<file path="config.mk">
export PLATFORM = asap7
export DESIGN_NAME = control_unit
export DESIGN_NICKNAME = d
export VERILOG_FILES = /design/src/rtl/k_and_s_pkg.sv /design/src/rtl/control_unit_branch_cond.sv /design/src/rtl/control_unit.sv
export SDC_FILE = /design/constraint.sdc
export NUM_CORES = 1
export LEC_CHECK = 0
export BUFFER_PORTS_ARGS = -buffer_cell BUFx2_ASAP7_75t_R
export CAP_MARGIN = 30
export CORE_MARGIN = 1
export CORE_UTILIZATION = 40
export CORNER = TC
export CTS_BUF_LIST = BUFx2_ASAP7_75t_R
export CTS_CLUSTER_DIAMETER = 10
export DETAILED_ROUTE_END_ITERATION = 16
export GPL_TIMING_DRIVEN = 0
export PLACE_DENSITY = 0.67
export SYNTH_ARGS = -nofsm -noshare
export SYNTH_HDL_FRONTEND = slang
export SYNTH_HIERARCHICAL = 1
export SYNTH_MINIMUM_KEEP_SIZE = 0
export SYNTH_SLANG_ARGS = --single-unit
</file>
<file path="constraint.sdc">
# times in ps, capacitances in fF
create_clock -name clk -period 270 [get_ports clk]
set_clock_uncertainty 20 [all_clocks]
set_input_delay 27 -clock clk [delete_from_list [all_inputs] [get_ports clk]]
set_output_delay 27 -clock clk [all_outputs]
set_load 2 [all_outputs]
</file>
<file path="src/rtl/k_and_s_pkg.sv">
// Shared types for the K&S processor: instruction decode, ALU op codes and
// sequencer state encoding.
package k_and_s_pkg;

  localparam int unsigned INSTR_W = 5;
  localparam int unsigned OP_W    = 2;
  localparam int unsigned CNT_W   = 16;

  typedef enum logic [INSTR_W-1:0] {
    I_NOP    = 5'd0,
    I_LOAD   = 5'd1,
    I_STORE  = 5'd2,
    I_MOVE   = 5'd3,
    I_ADD    = 5'd4,
    I_SUB    = 5'd5,
    I_AND    = 5'd6,
    I_OR     = 5'd7,
    I_BRANCH = 5'd8,
    I_BZERO  = 5'd9,
    I_BNZERO = 5'd10,
    I_BNEG   = 5'd11,
    I_BNNEG  = 5'd12,
    I_BOV    = 5'd13,
    I_BNOV   = 5'd14,
    I_HALT   = 5'd15
  } decoded_instruction_type;

  localparam logic [OP_W-1:0] ALU_ADD = 2'b00;
  localparam logic [OP_W-1:0] ALU_SUB = 2'b01;
  localparam logic [OP_W-1:0] ALU_AND = 2'b10;
  localparam logic [OP_W-1:0] ALU_OR  = 2'b11;

  typedef enum logic [2:0] {
    S_IDLE   = 3'd0,
    S_FETCH  = 3'd1,
    S_DECODE = 3'd2,
    S_LOAD   = 3'd3,
    S_STORE  = 3'd4,
    S_ALU    = 3'd5,
    S_BRANCH = 3'd6,
    S_HALT   = 3'd7
  } cu_state_t;

  // Execute state an instruction is dispatched to from decode.
  function automatic cu_state_t dispatch_state(input decoded_instruction_type instr);
    case (instr)
      I_LOAD:                                   return S_LOAD;
      I_STORE:                                  return S_STORE;
      I_MOVE, I_ADD, I_SUB, I_AND, I_OR:        return S_ALU;
      I_BRANCH, I_BZERO, I_BNZERO, I_BNEG,
      I_BNNEG, I_BOV, I_BNOV:                   return S_BRANCH;
      I_HALT:                                   return S_HALT;
      default:                                  return S_FETCH;
    endcase
  endfunction

endpackage

</file>
<file path="src/rtl/control_unit_branch_cond.sv">
// Branch condition evaluation from the decoded instruction and registered flags.
import k_and_s_pkg::*;

module cu_branch_cond (
  input  decoded_instruction_type instr,
  input  logic                    zero_op,
  input  logic                    neg_op,
  input  logic                    unsigned_overflow,
  input  logic                    signed_overflow,
  output logic                    taken
);

  // No branch in this ISA tests the carry flag; kept on the port for reuse.
  logic unused_carry;
  assign unused_carry = unsigned_overflow;

  always_comb begin
    taken = 1'b0;
    case (instr)
      I_BRANCH: taken = 1'b1;
      I_BZERO:  taken = zero_op;
      I_BNZERO: taken = !zero_op;
      I_BNEG:   taken = neg_op;
      I_BNNEG:  taken = !neg_op;
      I_BOV:    taken = signed_overflow;
      I_BNOV:   taken = !signed_overflow;
      default:  taken = 1'b0;
    endcase
  end

endmodule

</file>
<file path="src/rtl/control_unit.sv">
// Moore sequencer for the K&S datapath: fetch / decode / execute.
// Optional retired-instruction counter enabled by CU_INSTR_COUNT_EN.
import k_and_s_pkg::*;

module control_unit (
  input  logic                    clk,
  input  logic                    rst,
  input  decoded_instruction_type decoded_instruction,
  input  logic                    zero_op,
  input  logic                    neg_op,
  input  logic                    unsigned_overflow,
  input  logic                    signed_overflow,
  output logic                    branch,
  output logic                    pc_enable,
  output logic                    ir_enable,
  output logic                    addr_sel,
  output logic                    c_sel,
  output logic [OP_W-1:0]         operation,
  output logic                    write_reg_enable,
  output logic                    flags_reg_enable,
  output logic                    ram_write_enable,
  output logic                    halt,
  output logic [CNT_W-1:0]        instr_count
);

  cu_state_t state, next_state;
  logic      taken;

  logic            branch_d, pc_enable_d, ir_enable_d, addr_sel_d, c_sel_d;
  logic [OP_W-1:0] operation_d;
  logic            write_reg_enable_d, flags_reg_enable_d, ram_write_enable_d, halt_d;

  cu_branch_cond u_branch_cond (
    .instr             (decoded_instruction),
    .zero_op           (zero_op),
    .neg_op            (neg_op),
    .unsigned_overflow (unsigned_overflow),
    .signed_overflow   (signed_overflow),
    .taken             (taken)
  );

  // State register
  always_ff @(posedge clk or posedge rst) begin
    if (rst) state <= S_IDLE;
    else     state <= next_state;
  end

  // Next-state logic
  always_comb begin
    next_state = state;
    case (state)
      S_IDLE:   next_state = S_FETCH;
      S_FETCH:  next_state = S_DECODE;
      S_DECODE: next_state = dispatch_state(decoded_instruction);
      S_LOAD,
      S_STORE,
      S_ALU,
      S_BRANCH: next_state = S_FETCH;
      S_HALT:   next_state = S_HALT;
      default:  next_state = S_IDLE;
    endcase
  end

  // Output decode of the state being entered, so the registered strobes line
  // up with the state they belong to. Instruction and flags are stable from
  // the end of fetch onward, so sampling them a cycle early is safe.
  always_comb begin
    branch_d           = 1'b0;
    pc_enable_d        = 1'b0;
    ir_enable_d        = 1'b0;
    addr_sel_d         = 1'b0;
    c_sel_d            = 1'b0;
    operation_d        = ALU_ADD;
    write_reg_enable_d = 1'b0;
    flags_reg_enable_d = 1'b0;
    ram_write_enable_d = 1'b0;
    halt_d             = 1'b0;
    case (next_state)
      S_FETCH:  ir_enable_d = 1'b1;
      S_DECODE: pc_enable_d = 1'b1;
      S_LOAD: begin
        addr_sel_d         = 1'b1;
        c_sel_d            = 1'b1;
        write_reg_enable_d = 1'b1;
      end
      S_STORE: begin
        addr_sel_d         = 1'b1;
        ram_write_enable_d = 1'b1;
      end
      S_ALU: begin
        write_reg_enable_d = 1'b1;
        flags_reg_enable_d = 1'b1;
        case (decoded_instruction)
          I_SUB:   operation_d = ALU_SUB;
          I_AND:   operation_d = ALU_AND;
          I_OR:    operation_d = ALU_OR;
          I_MOVE: begin
            operation_d        = ALU_OR;
            flags_reg_enable_d = 1'b0;
          end
          default: operation_d = ALU_ADD;
        endcase
      end
      S_BRANCH: begin
        branch_d    = taken;
        pc_enable_d = taken;
      end
      S_HALT:   halt_d = 1'b1;
      default: ;
    endcase
  end

  // Output registers; async reset clears every strobe mid-instruction.
  always_ff @(posedge clk or posedge rst) begin
    if (rst) begin
      branch           <= 1'b0;
      pc_enable        <= 1'b0;
      ir_enable        <= 1'b0;
      addr_sel         <= 1'b0;
      c_sel            <= 1'b0;
      operation        <= ALU_ADD;
      write_reg_enable <= 1'b0;
      flags_reg_enable <= 1'b0;
      ram_write_enable <= 1'b0;
      halt             <= 1'b0;
    end else begin
      branch           <= branch_d;
      pc_enable        <= pc_enable_d;
      ir_enable        <= ir_enable_d;
      addr_sel         <= addr_sel_d;
      c_sel            <= c_sel_d;
      operation        <= operation_d;
      write_reg_enable <= write_reg_enable_d;
      flags_reg_enable <= flags_reg_enable_d;
      ram_write_enable <= ram_write_enable_d;
      halt             <= halt_d;
    end
  end

`ifdef CU_INSTR_COUNT_EN
  logic retire_c;

  // An instruction retires when it returns to fetch or first enters halt.
  always_comb begin
    retire_c = 1'b0;
    if (next_state == S_FETCH && state != S_IDLE && state != S_FETCH)
      retire_c = 1'b1;
    if (next_state == S_HALT && state != S_HALT)
      retire_c = 1'b1;
  end

  always_ff @(posedge clk or posedge rst) begin
    if (rst)
      instr_count <= '0;
    else if (retire_c && instr_count != {CNT_W{1'b1}})
      instr_count <= instr_count + CNT_W'(1);
  end
`else
  assign instr_count = '0;
`endif

endmodule

</file>
* After elaboration in Yosys (flattened, before gate mapping)
Memories as Yosys holds them, arrays and structs flattened. Index checks and enable logic that the tools add are counted.
Storage, ports and cells: bits of input ports 11, register bits after elaboration 14, memories 1, output and inout bits 27, word-level logic and storage cells 60, bits in read-only memories 48
Memory list:
- (name not given) | depth 16, width 3, read ports 1, clocked after memory_dff 0, wr ports 0, line k_and_s_pkg.sv:46 | case (instr)
Operators by class: multiplexer cells 15, reductions and logical operators 8, eq/ne operators 25
Operator list (count):
- $eq A5 B4 Y1 const B | 7
- $eq A3 B3 Y1 const B | 8
- $eq A5 B3 Y1 const B | 3
- $eq A3 B2 Y1 const B | 4
- $pmux W3 S4 | 1
- $mux W1 | 9
- $pmux W1 S7 | 1
- $eq A3 B1 Y1 const B | 2
- $pmux W2 S3 | 1
- $reduce_or A2 Y1 | 3
- $eq A5 B2 Y1 const B | 1
- $reduce_or A5 Y1 | 1
- $logic_not A1 Y1 | 3
- $logic_not A3 Y1 | 1
- $mux W3 | 1
- $mux W2 | 1
- $pmux W1 S2 | 1

* Depth between registers and ports, before layout
Gate-level depths: netlist of run 1.
word-level depth 6, depth in mapped cells 8, depth with buffers taken out 7

* Cells and area by module
Netlist of run 1, hierarchy kept.
By module, submodules not included:
- control_unit | sequential area each 5.307 µm², times used 1, area an instance 11.781 µm², cells an instance 93
- cu_branch_cond | sequential area each 0.000 µm², times used 1, area an instance 1.181 µm², cells an instance 15

* Least setup slack after synthesis of run 1
OpenSTA, ideal clock, no wires.
path type register to register, from reg state[1], to reg pc_enable, arrival time 221.6 ps, path slack 7.6 ps, data required time 229.2 ps, stages on the path, launching flop included 7, cell sequence DFFASRHQNx1 INVx1 AND4x1 AO21x1 BUFx2 AND3x1 AO32x2
On the way: word-level cells in the longest chain between the ends 5
RTL lines:
- start: declaration | line control_unit.sv:26 | cu_state_t state, next_state;
- start signal: assignment | line control_unit.sv:45 | else state <= next_state;
- $eq A3 B2 Y1 (tied with other cells) | line control_unit.sv:51 | case (state)
- $reduce_or A5 Y1 (no line)
- $pmux W3 S4 * | line control_unit.sv:51
- via next_state[1] | line control_unit.sv:26
- $eq A3 B3 Y1 or $eq A3 B2 Y1 (tied branches) | line control_unit.sv:78 | case (next_state)
- $pmux W1 S2 * | line control_unit.sv:78
- via pc_enable_d | line control_unit.sv:29 | logic branch_d, pc_enable_d, ir_enable_d, addr_sel_d, c_sel_d;
- end signal: assignment | line control_unit.sv:128 | pc_enable <= pc_enable_d;
- end: declaration | line control_unit.sv:14 | output logic pc_enable,
Mark *: on every way through the listed nets, which the timed path passes. The rest lies on a longest branch.

* Worst setup path after layout of run 1
from reg state[0], to reg pc_enable
Same word-level chain as after synthesis.

==> summary.md, run 1 <==
| Metric | Value |
|---|---|
| Area grow syn2layout | `36.9%` |
| #FFs+latches synth | `14` |
| Pins Over Slew Limit | `0` |
| Fillers | `192` |
| Synth top area share | `40.9%` |
| Layout cell share with drive strength beyond 1 | `45.8%` |
| Final setup fails | `1` |
| First-pass GRT wire length | `389 µm` |
| Post-layout net count | `180` |
| Post-route ant nets | `0` |
| Critical Path AT | `280 ps` |
| Via count | `1001` |
| Setup WS post-layout | `-2.37 ps` |
| Fin. Hold Viols | `0` |
| Gr ovfl total | `0` |
| Mapped Cells | `108` |
| Syn avg cell area | `0.120 µm²` |
| Endpoint class of the critical path | `flop` |
| Count leader, synth | `INVx1` |
| Rows | `20` |
| Residual DRC | `0` |
| GP Congestion | `0.474` |
| Placed instance count | `196` |
| DP Area | `16.8 µm²` |
| Vias in the first global route | `990` |
| Max Cap Viol | `0` |
| Initial Utilization | `42.7%` |
| Largest net degree at the start of global routing | `15` |
| Sequential cell area | `5.31 µm²` |
| Most frequent cells after synthesis | `INVx1, BUFx2, DFFASRHQNx1` |
| Die width | `7.69 µm` |
| Inserted Clock Buffers | `3` |
| Via density | `4.81` |
| YS warnings | `33` |
| Post-Layout Cell Count | `208` |
| Pleak | `13.0 nW` |
| Deepest clock path buffer count | `2` |
| I/O Buffers | `20` |
| Worst EP required | `278 ps` |
| Fin crit share | `101%` |
| Total power | `0.237 mW` |
| Wirelength per Cell | `1.13 µm` |
| Final Instance Area | `17.7 µm²` |
| HP Class | `in -> async` |
| Clock-pin slew on the worst setup and hold paths | `28 ps` |
| Top cells by area, synth | `DFFASRHQNx1, BUFx2, INVx1` |
| CTS tree | `built` |
| Setup CP Type | `reg -> reg` |
| Sequential fraction of the synthesis area | `40.9%` |
| Die area | `59.2 µm²` |
| Post-Route Setup TNS | `-2.37 ps` |
| Outcome | `finished with violations` |
| Maximum VDD drop | `11800 µV` |
| Cell area after synthesis | `13.0 µm²` |
| Min cycle time layout | `272 ps` |
| Worst-path fanout max | `4` |
| Max_slew headroom | `64.0%` |
| Multi-input gate area | `4.69 µm²` |
| 1st-iter DRT viols | `0` |
| Slew of the pin with the lowest slew margin | `115 ps` |
| Crit start category | `flop` |
| Pwr dens | `13300 nW/µm²` |
| RSZ-0062 raised after global routing | `true` |
| Drt total wl | `234 µm` |
| Diode count | `0` |
| Die H | `7.69 µm` |
| Clock sink count | `14` |
| Core area | `30.3 µm²` |
| I/O pin cnt | `38` |
| Violated checks | `setup timing` |
| Max Clk Rate | `3670 MHz` |
| Library cells used by synthesis | `34` |
| Post-synthesis async set-or-reset flop share | `100%` |
| Worst skew pair latency | `43 ps` |
| Synth Flop Type | `DFFASRHQNx1` |
| Pre-Repair DR Iteration Count | `1` |
| H-tree lvl count | `1` |
| HPWL after DPL | `187 µm` |
| Root Buffer Master | `BUFx2` |
| GRT Util Overall | `4.94%` |
| Synth area leader | `DFFASRHQNx1` |
| Hold slack | `2.76 ps` |
## state kept, by name (all words and copies together) (netlist names)
register,cells
ir_enable,1
operation,2
write_reg_enable,1
addr_sel,1
c_sel,1
branch,1
state,3
halt,1
pc_enable,1
flags_reg_enable,1
ram_write_enable,1
## area by class of cell
class                   instances  area share [%]
tie cells                      30            7.40
inverters                      29            7.81
clock buffers                   3            1.23
multi-input cells              44            26.5
well taps                      40            6.57
plain buffers                  18            8.05
flip-flops and latches         14            29.9
clock inverters                 1           0.329
repair buffers                 29            12.2
## through the flow
step,worst slack [ps],util [%]
5_1_grt,-7.76,58.5
3_5_place_dp,-4.46,55.4
6_report,-2.37,58.5
4_1_cts,-4.63,57.8
3_3_place_gp,-3.15,55.4
2_1_floorplan,7.57,-
## layer usage
metal	global-route usage (%)	wire length, µm
M7	0	0
M6	0	0
M5	1.73	9
M4	2.61	28
M3	10.8	122
M2	8.86	72
## cell usage in the layout (no fill, tap or decap), types with 2 or more instances in the layout
master / instances
BUFx2: 44
INVx1: 24
TIELOx1: 16
DFFASRHQNx1: 14
TIEHIx1: 14
AND3x1: 5
OR2x2: 4
INVx2: 4
OA21x2: 4
OR3x1: 4
BUFx3: 4
OR4x1: 3
AND2x2: 2
AND4x2: 2
OAI21x1: 2
OR4x2: 2
OA211x2: 2
## worst paths after layout
path | slack [ps] | endpoint | startpoint | cells past startpoint
worst min-delay path | 3 | flags_reg_enable | rst | 3
worst min register to register | 70 | pc_enable | state[2] | 1
worst max register to register | -2 | pc_enable | state[0] | 6
worst max-delay path | -2 | pc_enable | state[0] | 6
max in group asynchronous | 200 | state[0] | rst | 3
min in group clk | 7 | ir_enable | decoded_instruction[3] | 4
## critical path, cell delays in order, from the launching register on
cell and delay (ps):
DFFASRHQNx1 71, INVx1 20, OR5x1 56, AND2x4 27, INVx4 8, AND3x1 26
AO32x2 29
## cell families after synthesis
logic type | synth area share, %
flops | 40.9
xor+xnor | 1.24
simple gates | 24.2
other cells | 0.675
compound gates | 10.7
buf+inv | 22.3
## what timing repair did
action	4_1_cts	5_1_grt
pin swaps	0	2
endpoints found under the hold margin	17	0
resized for setup	0	1
hold buffers	5	0
setup buffers	1	3
setup endpoints to repair	1	3
## power breakdown
part / leakage (nW) / total (mW) / internal (mW) / switching [mW]
clock: 0.256 / 0.0330 / 0.0124 / 0.0206
combinational: 10.6 / 0.122 / 0.0609 / 0.0615
sequential: 2.19 / 0.0815 / 0.0714 / 0.0100
total: 13.0 / 0.237 / 0.145 / 0.0921
Note: power is estimated with default switching activity, not from simulation.
==> inputs of run 2 (changes only) <==
Settings changed: CTS_BUF_LIST BUFx2_ASAP7_75t_R to unset, REMOVE_ABC_BUFFERS set to 1, SLEW_MARGIN set to 25.
==> run 2 against run 1 <==
The run now ends clean. Combinational power decreased by 4%. Count of clock-buffer cells in the layout increased by 1. Register-to-register slack improved by 9 ps. Sequential power increased by 0.6%. Clock power increased by 30%. Largest cell class unchanged. Largest power group unchanged. Global-route usage about the same. Total power increased by 2.0%. Die area unchanged.
==> summary.md, run 2 (same netlist as run 1, synthesis figures left out) <==
| Metric | Value |
|---|---|
| Endpoint class of the critical path | `flop` |
| CP Launch Point | `state[2]` |
| Biggest regs | `state x3, operation x2` |
| Pwr dens | `14800 nW/µm² (+11%)` |
| Die H | `7.69 µm (unchanged)` |
| Root Buffer Master | `BUFx2` |
| Hold slack | `1.75 ps (-1.01 ps)` |
| 1st-iter DRT viols | `43 (+43)` |
| Min cycle time layout | `264 ps (-8.71 ps)` |
| Die area | `59.2 µm² (unchanged)` |
| Crit path largest cell delay | `70 ps (about the same)` |
| Multi-input gate area | `4.69 µm² (unchanged)` |
| Layout cell share with drive strength beyond 1 | `39.6% (-6.2 points)` |
| Max Cap Viol | `0 (unchanged)` |
| GP Congestion | `0.488 (+3.0%)` |
| Cell breakdown of the critical path | `INVx1, OR5x1, AND2x4, INVx4, AND3x1, AO32x2` |
| Vias in the first global route | `936 (-5.5%)` |
| Maximum VDD drop | `6830 µV (-42%)` |
| Post-route ant nets | `0 (unchanged)` |
| CP delay by family, top | `simple AND/OR/NAND/NOR gates` |
| Deepest clock path buffer count | `2 (unchanged)` |
| Post-Layout Cell Count | `189 (-9.1%)` |
| Clock sink count | `14 (unchanged)` |
| I/O pin cnt | `38 (unchanged)` |
| Via density | `4.80 (-0.17%)` |
| Fillers | `185 (-3.6%)` |
| Reg-to-reg startpoint | `state[2]` |
| Setup WS post-layout | `6.34 ps (+8.71 ps)` |
| Crit start category | `flop` |
| Fin. Hold Viols | `0 (unchanged)` |
| Max Clk Rate | `3790 MHz (+3.3%)` |
| Worst EP required | `278 ps (about the same)` |
| CTS tree | `built` |
| Largest net degree at the start of global routing | `15 (unchanged)` |
| Clock-pin slew on the worst setup and hold paths | `25 ps (-3 ps)` |
| Max_slew headroom | `65.3% (+1.3 points)` |
| Largest register FFs | `3 (unchanged)` |
| Inserted Clock Buffers | `3 (unchanged)` |
| Diode count | `0 (unchanged)` |
| CP endpoint | `pc_enable` |
| Flop2flop setup slack | `6 ps (+9 ps)` |
| Utilization after layout | `53.9% (-4.6 points)` |
| Slew of the pin with the lowest slew margin | `111 ps (-4.17 ps)` |
| Post-layout net count | `161 (-11%)` |
| Crit. path cell count | `6 (unchanged)` |
| Worst-path fanout max | `4 (unchanged)` |
| First-pass GRT wire length | `376 µm (-3.3%)` |
| Commonest non-fill, non-tap cell in the layout | `BUFx2` |
| HP Class | `in -> reg` |
| Pre-Repair DR Iteration Count | `2 (+1)` |
| Slowest-stage cell, CP | `DFFASRHQNx1` |
| Commonest non-fill, non-tap cells in the layout | `BUFx2, INVx1, TIELOx1, DFFASRHQNx1, TIEHIx1` |
| Pins Over Slew Limit | `0 (unchanged)` |
| Initial Utilization | `42.7% (unchanged)` |
| Wirelength per Cell | `1.14 µm (+1.6%)` |
| Area grow syn2layout | `26.2%` |
| Placed instance count | `177 (-9.7%)` |
| Rows | `20 (unchanged)` |
| DP Area | `15.3 µm² (-8.9%)` |
| GRT Util Overall | `4.99% (+0.048 points)` |
| I/O Buffers | `20 (unchanged)` |
| Residual DRC | `0 (unchanged)` |
| Setup CP Type | `reg -> reg` |
| Biggest register | `state` |
| Post-place setup slack | `-0.653 ps (+3.81 ps)` |
| Sequential cell area | `5.31 µm² (unchanged)` |
| Die width | `7.69 µm (unchanged)` |
| Reg2reg end | `pc_enable` |
| Reg2Reg Depth | `6 (unchanged)` |
| Final Instance Area | `16.4 µm² (-7.8%)` |
| RSZ-0062 raised after global routing | `true` |
| Worst path bufs/invs | `2 (unchanged)` |
| HPWL after DPL | `182 µm (-2.8%)` |
| Via count | `908 (-9.3%)` |
| H-tree lvl count | `1 (unchanged)` |
| Worst skew pair latency | `42 ps (about the same)` |
| Outcome | `finished, final reports clean` |
| Gr ovfl total | `0 (unchanged)` |
| Drt total wl | `216 µm (-7.7%)` |
| Critical Path AT | `272 ps (-8 ps)` |
| Final setup fails | `0 (-1)` |
| Pleak | `10.5 nW (-19%)` |
| Core area | `30.3 µm² (unchanged)` |
| Fin crit share | `97.7% (-3.2 points)` |
==> run 2: cell types whose count changed in the layout (fill, tap and decap cells not counted) <==
cell    previous run  this run
AND4x1             1         2
AND4x2             2         1
AO21x1             1         0
AO21x2             0         1
BUFx2             44        28
BUFx3              4         3
BUFx4f             1         0
BUFx6f             1         0
BUFx8              0         1
INVx1             24        23
==> run 2: tightest hold or removal path: stages <==
cell,delay [ps]
BUFx2,22
OR4x1,21
AOI21x1,9
==> run 2: worst min-delay path by stage <==
stage                                 from           end  slack, ps  cells after the start
global placement                       rst        branch         36                      2
finish              decoded_instruction[3]     ir_enable          2                      3
CTS                 decoded_instruction[3]     ir_enable          1                      3
detailed placement                     rst        branch         37                      2
floorplan           decoded_instruction[0]  operation[0]          9                      1
global route        decoded_instruction[3]     ir_enable        0.5                      3
==> run 2: metrics by stage <==
step | setup TNS (ps) | power, mW
floorplan | 0 | 0.166
global placement | -0.258 | 0.189
detailed placement | -0.653 | 0.190
CTS | 0 | 0.238
global route | -0.0736 | 0.252
finish | 0 | 0.242
==> run 2: power breakdown <==
group          switching, mW  internal, mW
clock network         0.0190        0.0237
registers             0.0105        0.0715
logic                 0.0602        0.0567
total                 0.0897         0.152
==> run 2: final cells by class <==
class / count / share of cell area [%]
multi-input combinational: 44 / 28.7
clock buffer: 4 / 2.41
inverter: 29 / 8.56
timing repair buffer: 28 / 12.7
tap: 40 / 7.13
tie: 30 / 8.02
sequential: 14 / 32.4
==> run 2: timing repair <==
action / 4_1_cts / 5_1_grt
resized for setup: 0 / 2
setup buffers: 2 / 1
setup endpoints to repair: 1 / 1
hold buffers: 5 / 0
endpoints found under the hold margin: 17 / 0
==> run 2: layer usage <==
| metal | track usage (%) | up-vias | wire length, µm |
|---|---|---|---|
| M7 | 0 | - | 0 |
| M6 | 0 | 0 | 0 |
| M5 | 3.68 | 0 | 17 |
| M4 | 2.47 | 16 | 23 |
| M3 | 10.0 | 44 | 107 |
| M2 | 8.40 | 473 | 68 |
| M1 | - | 375 | - |
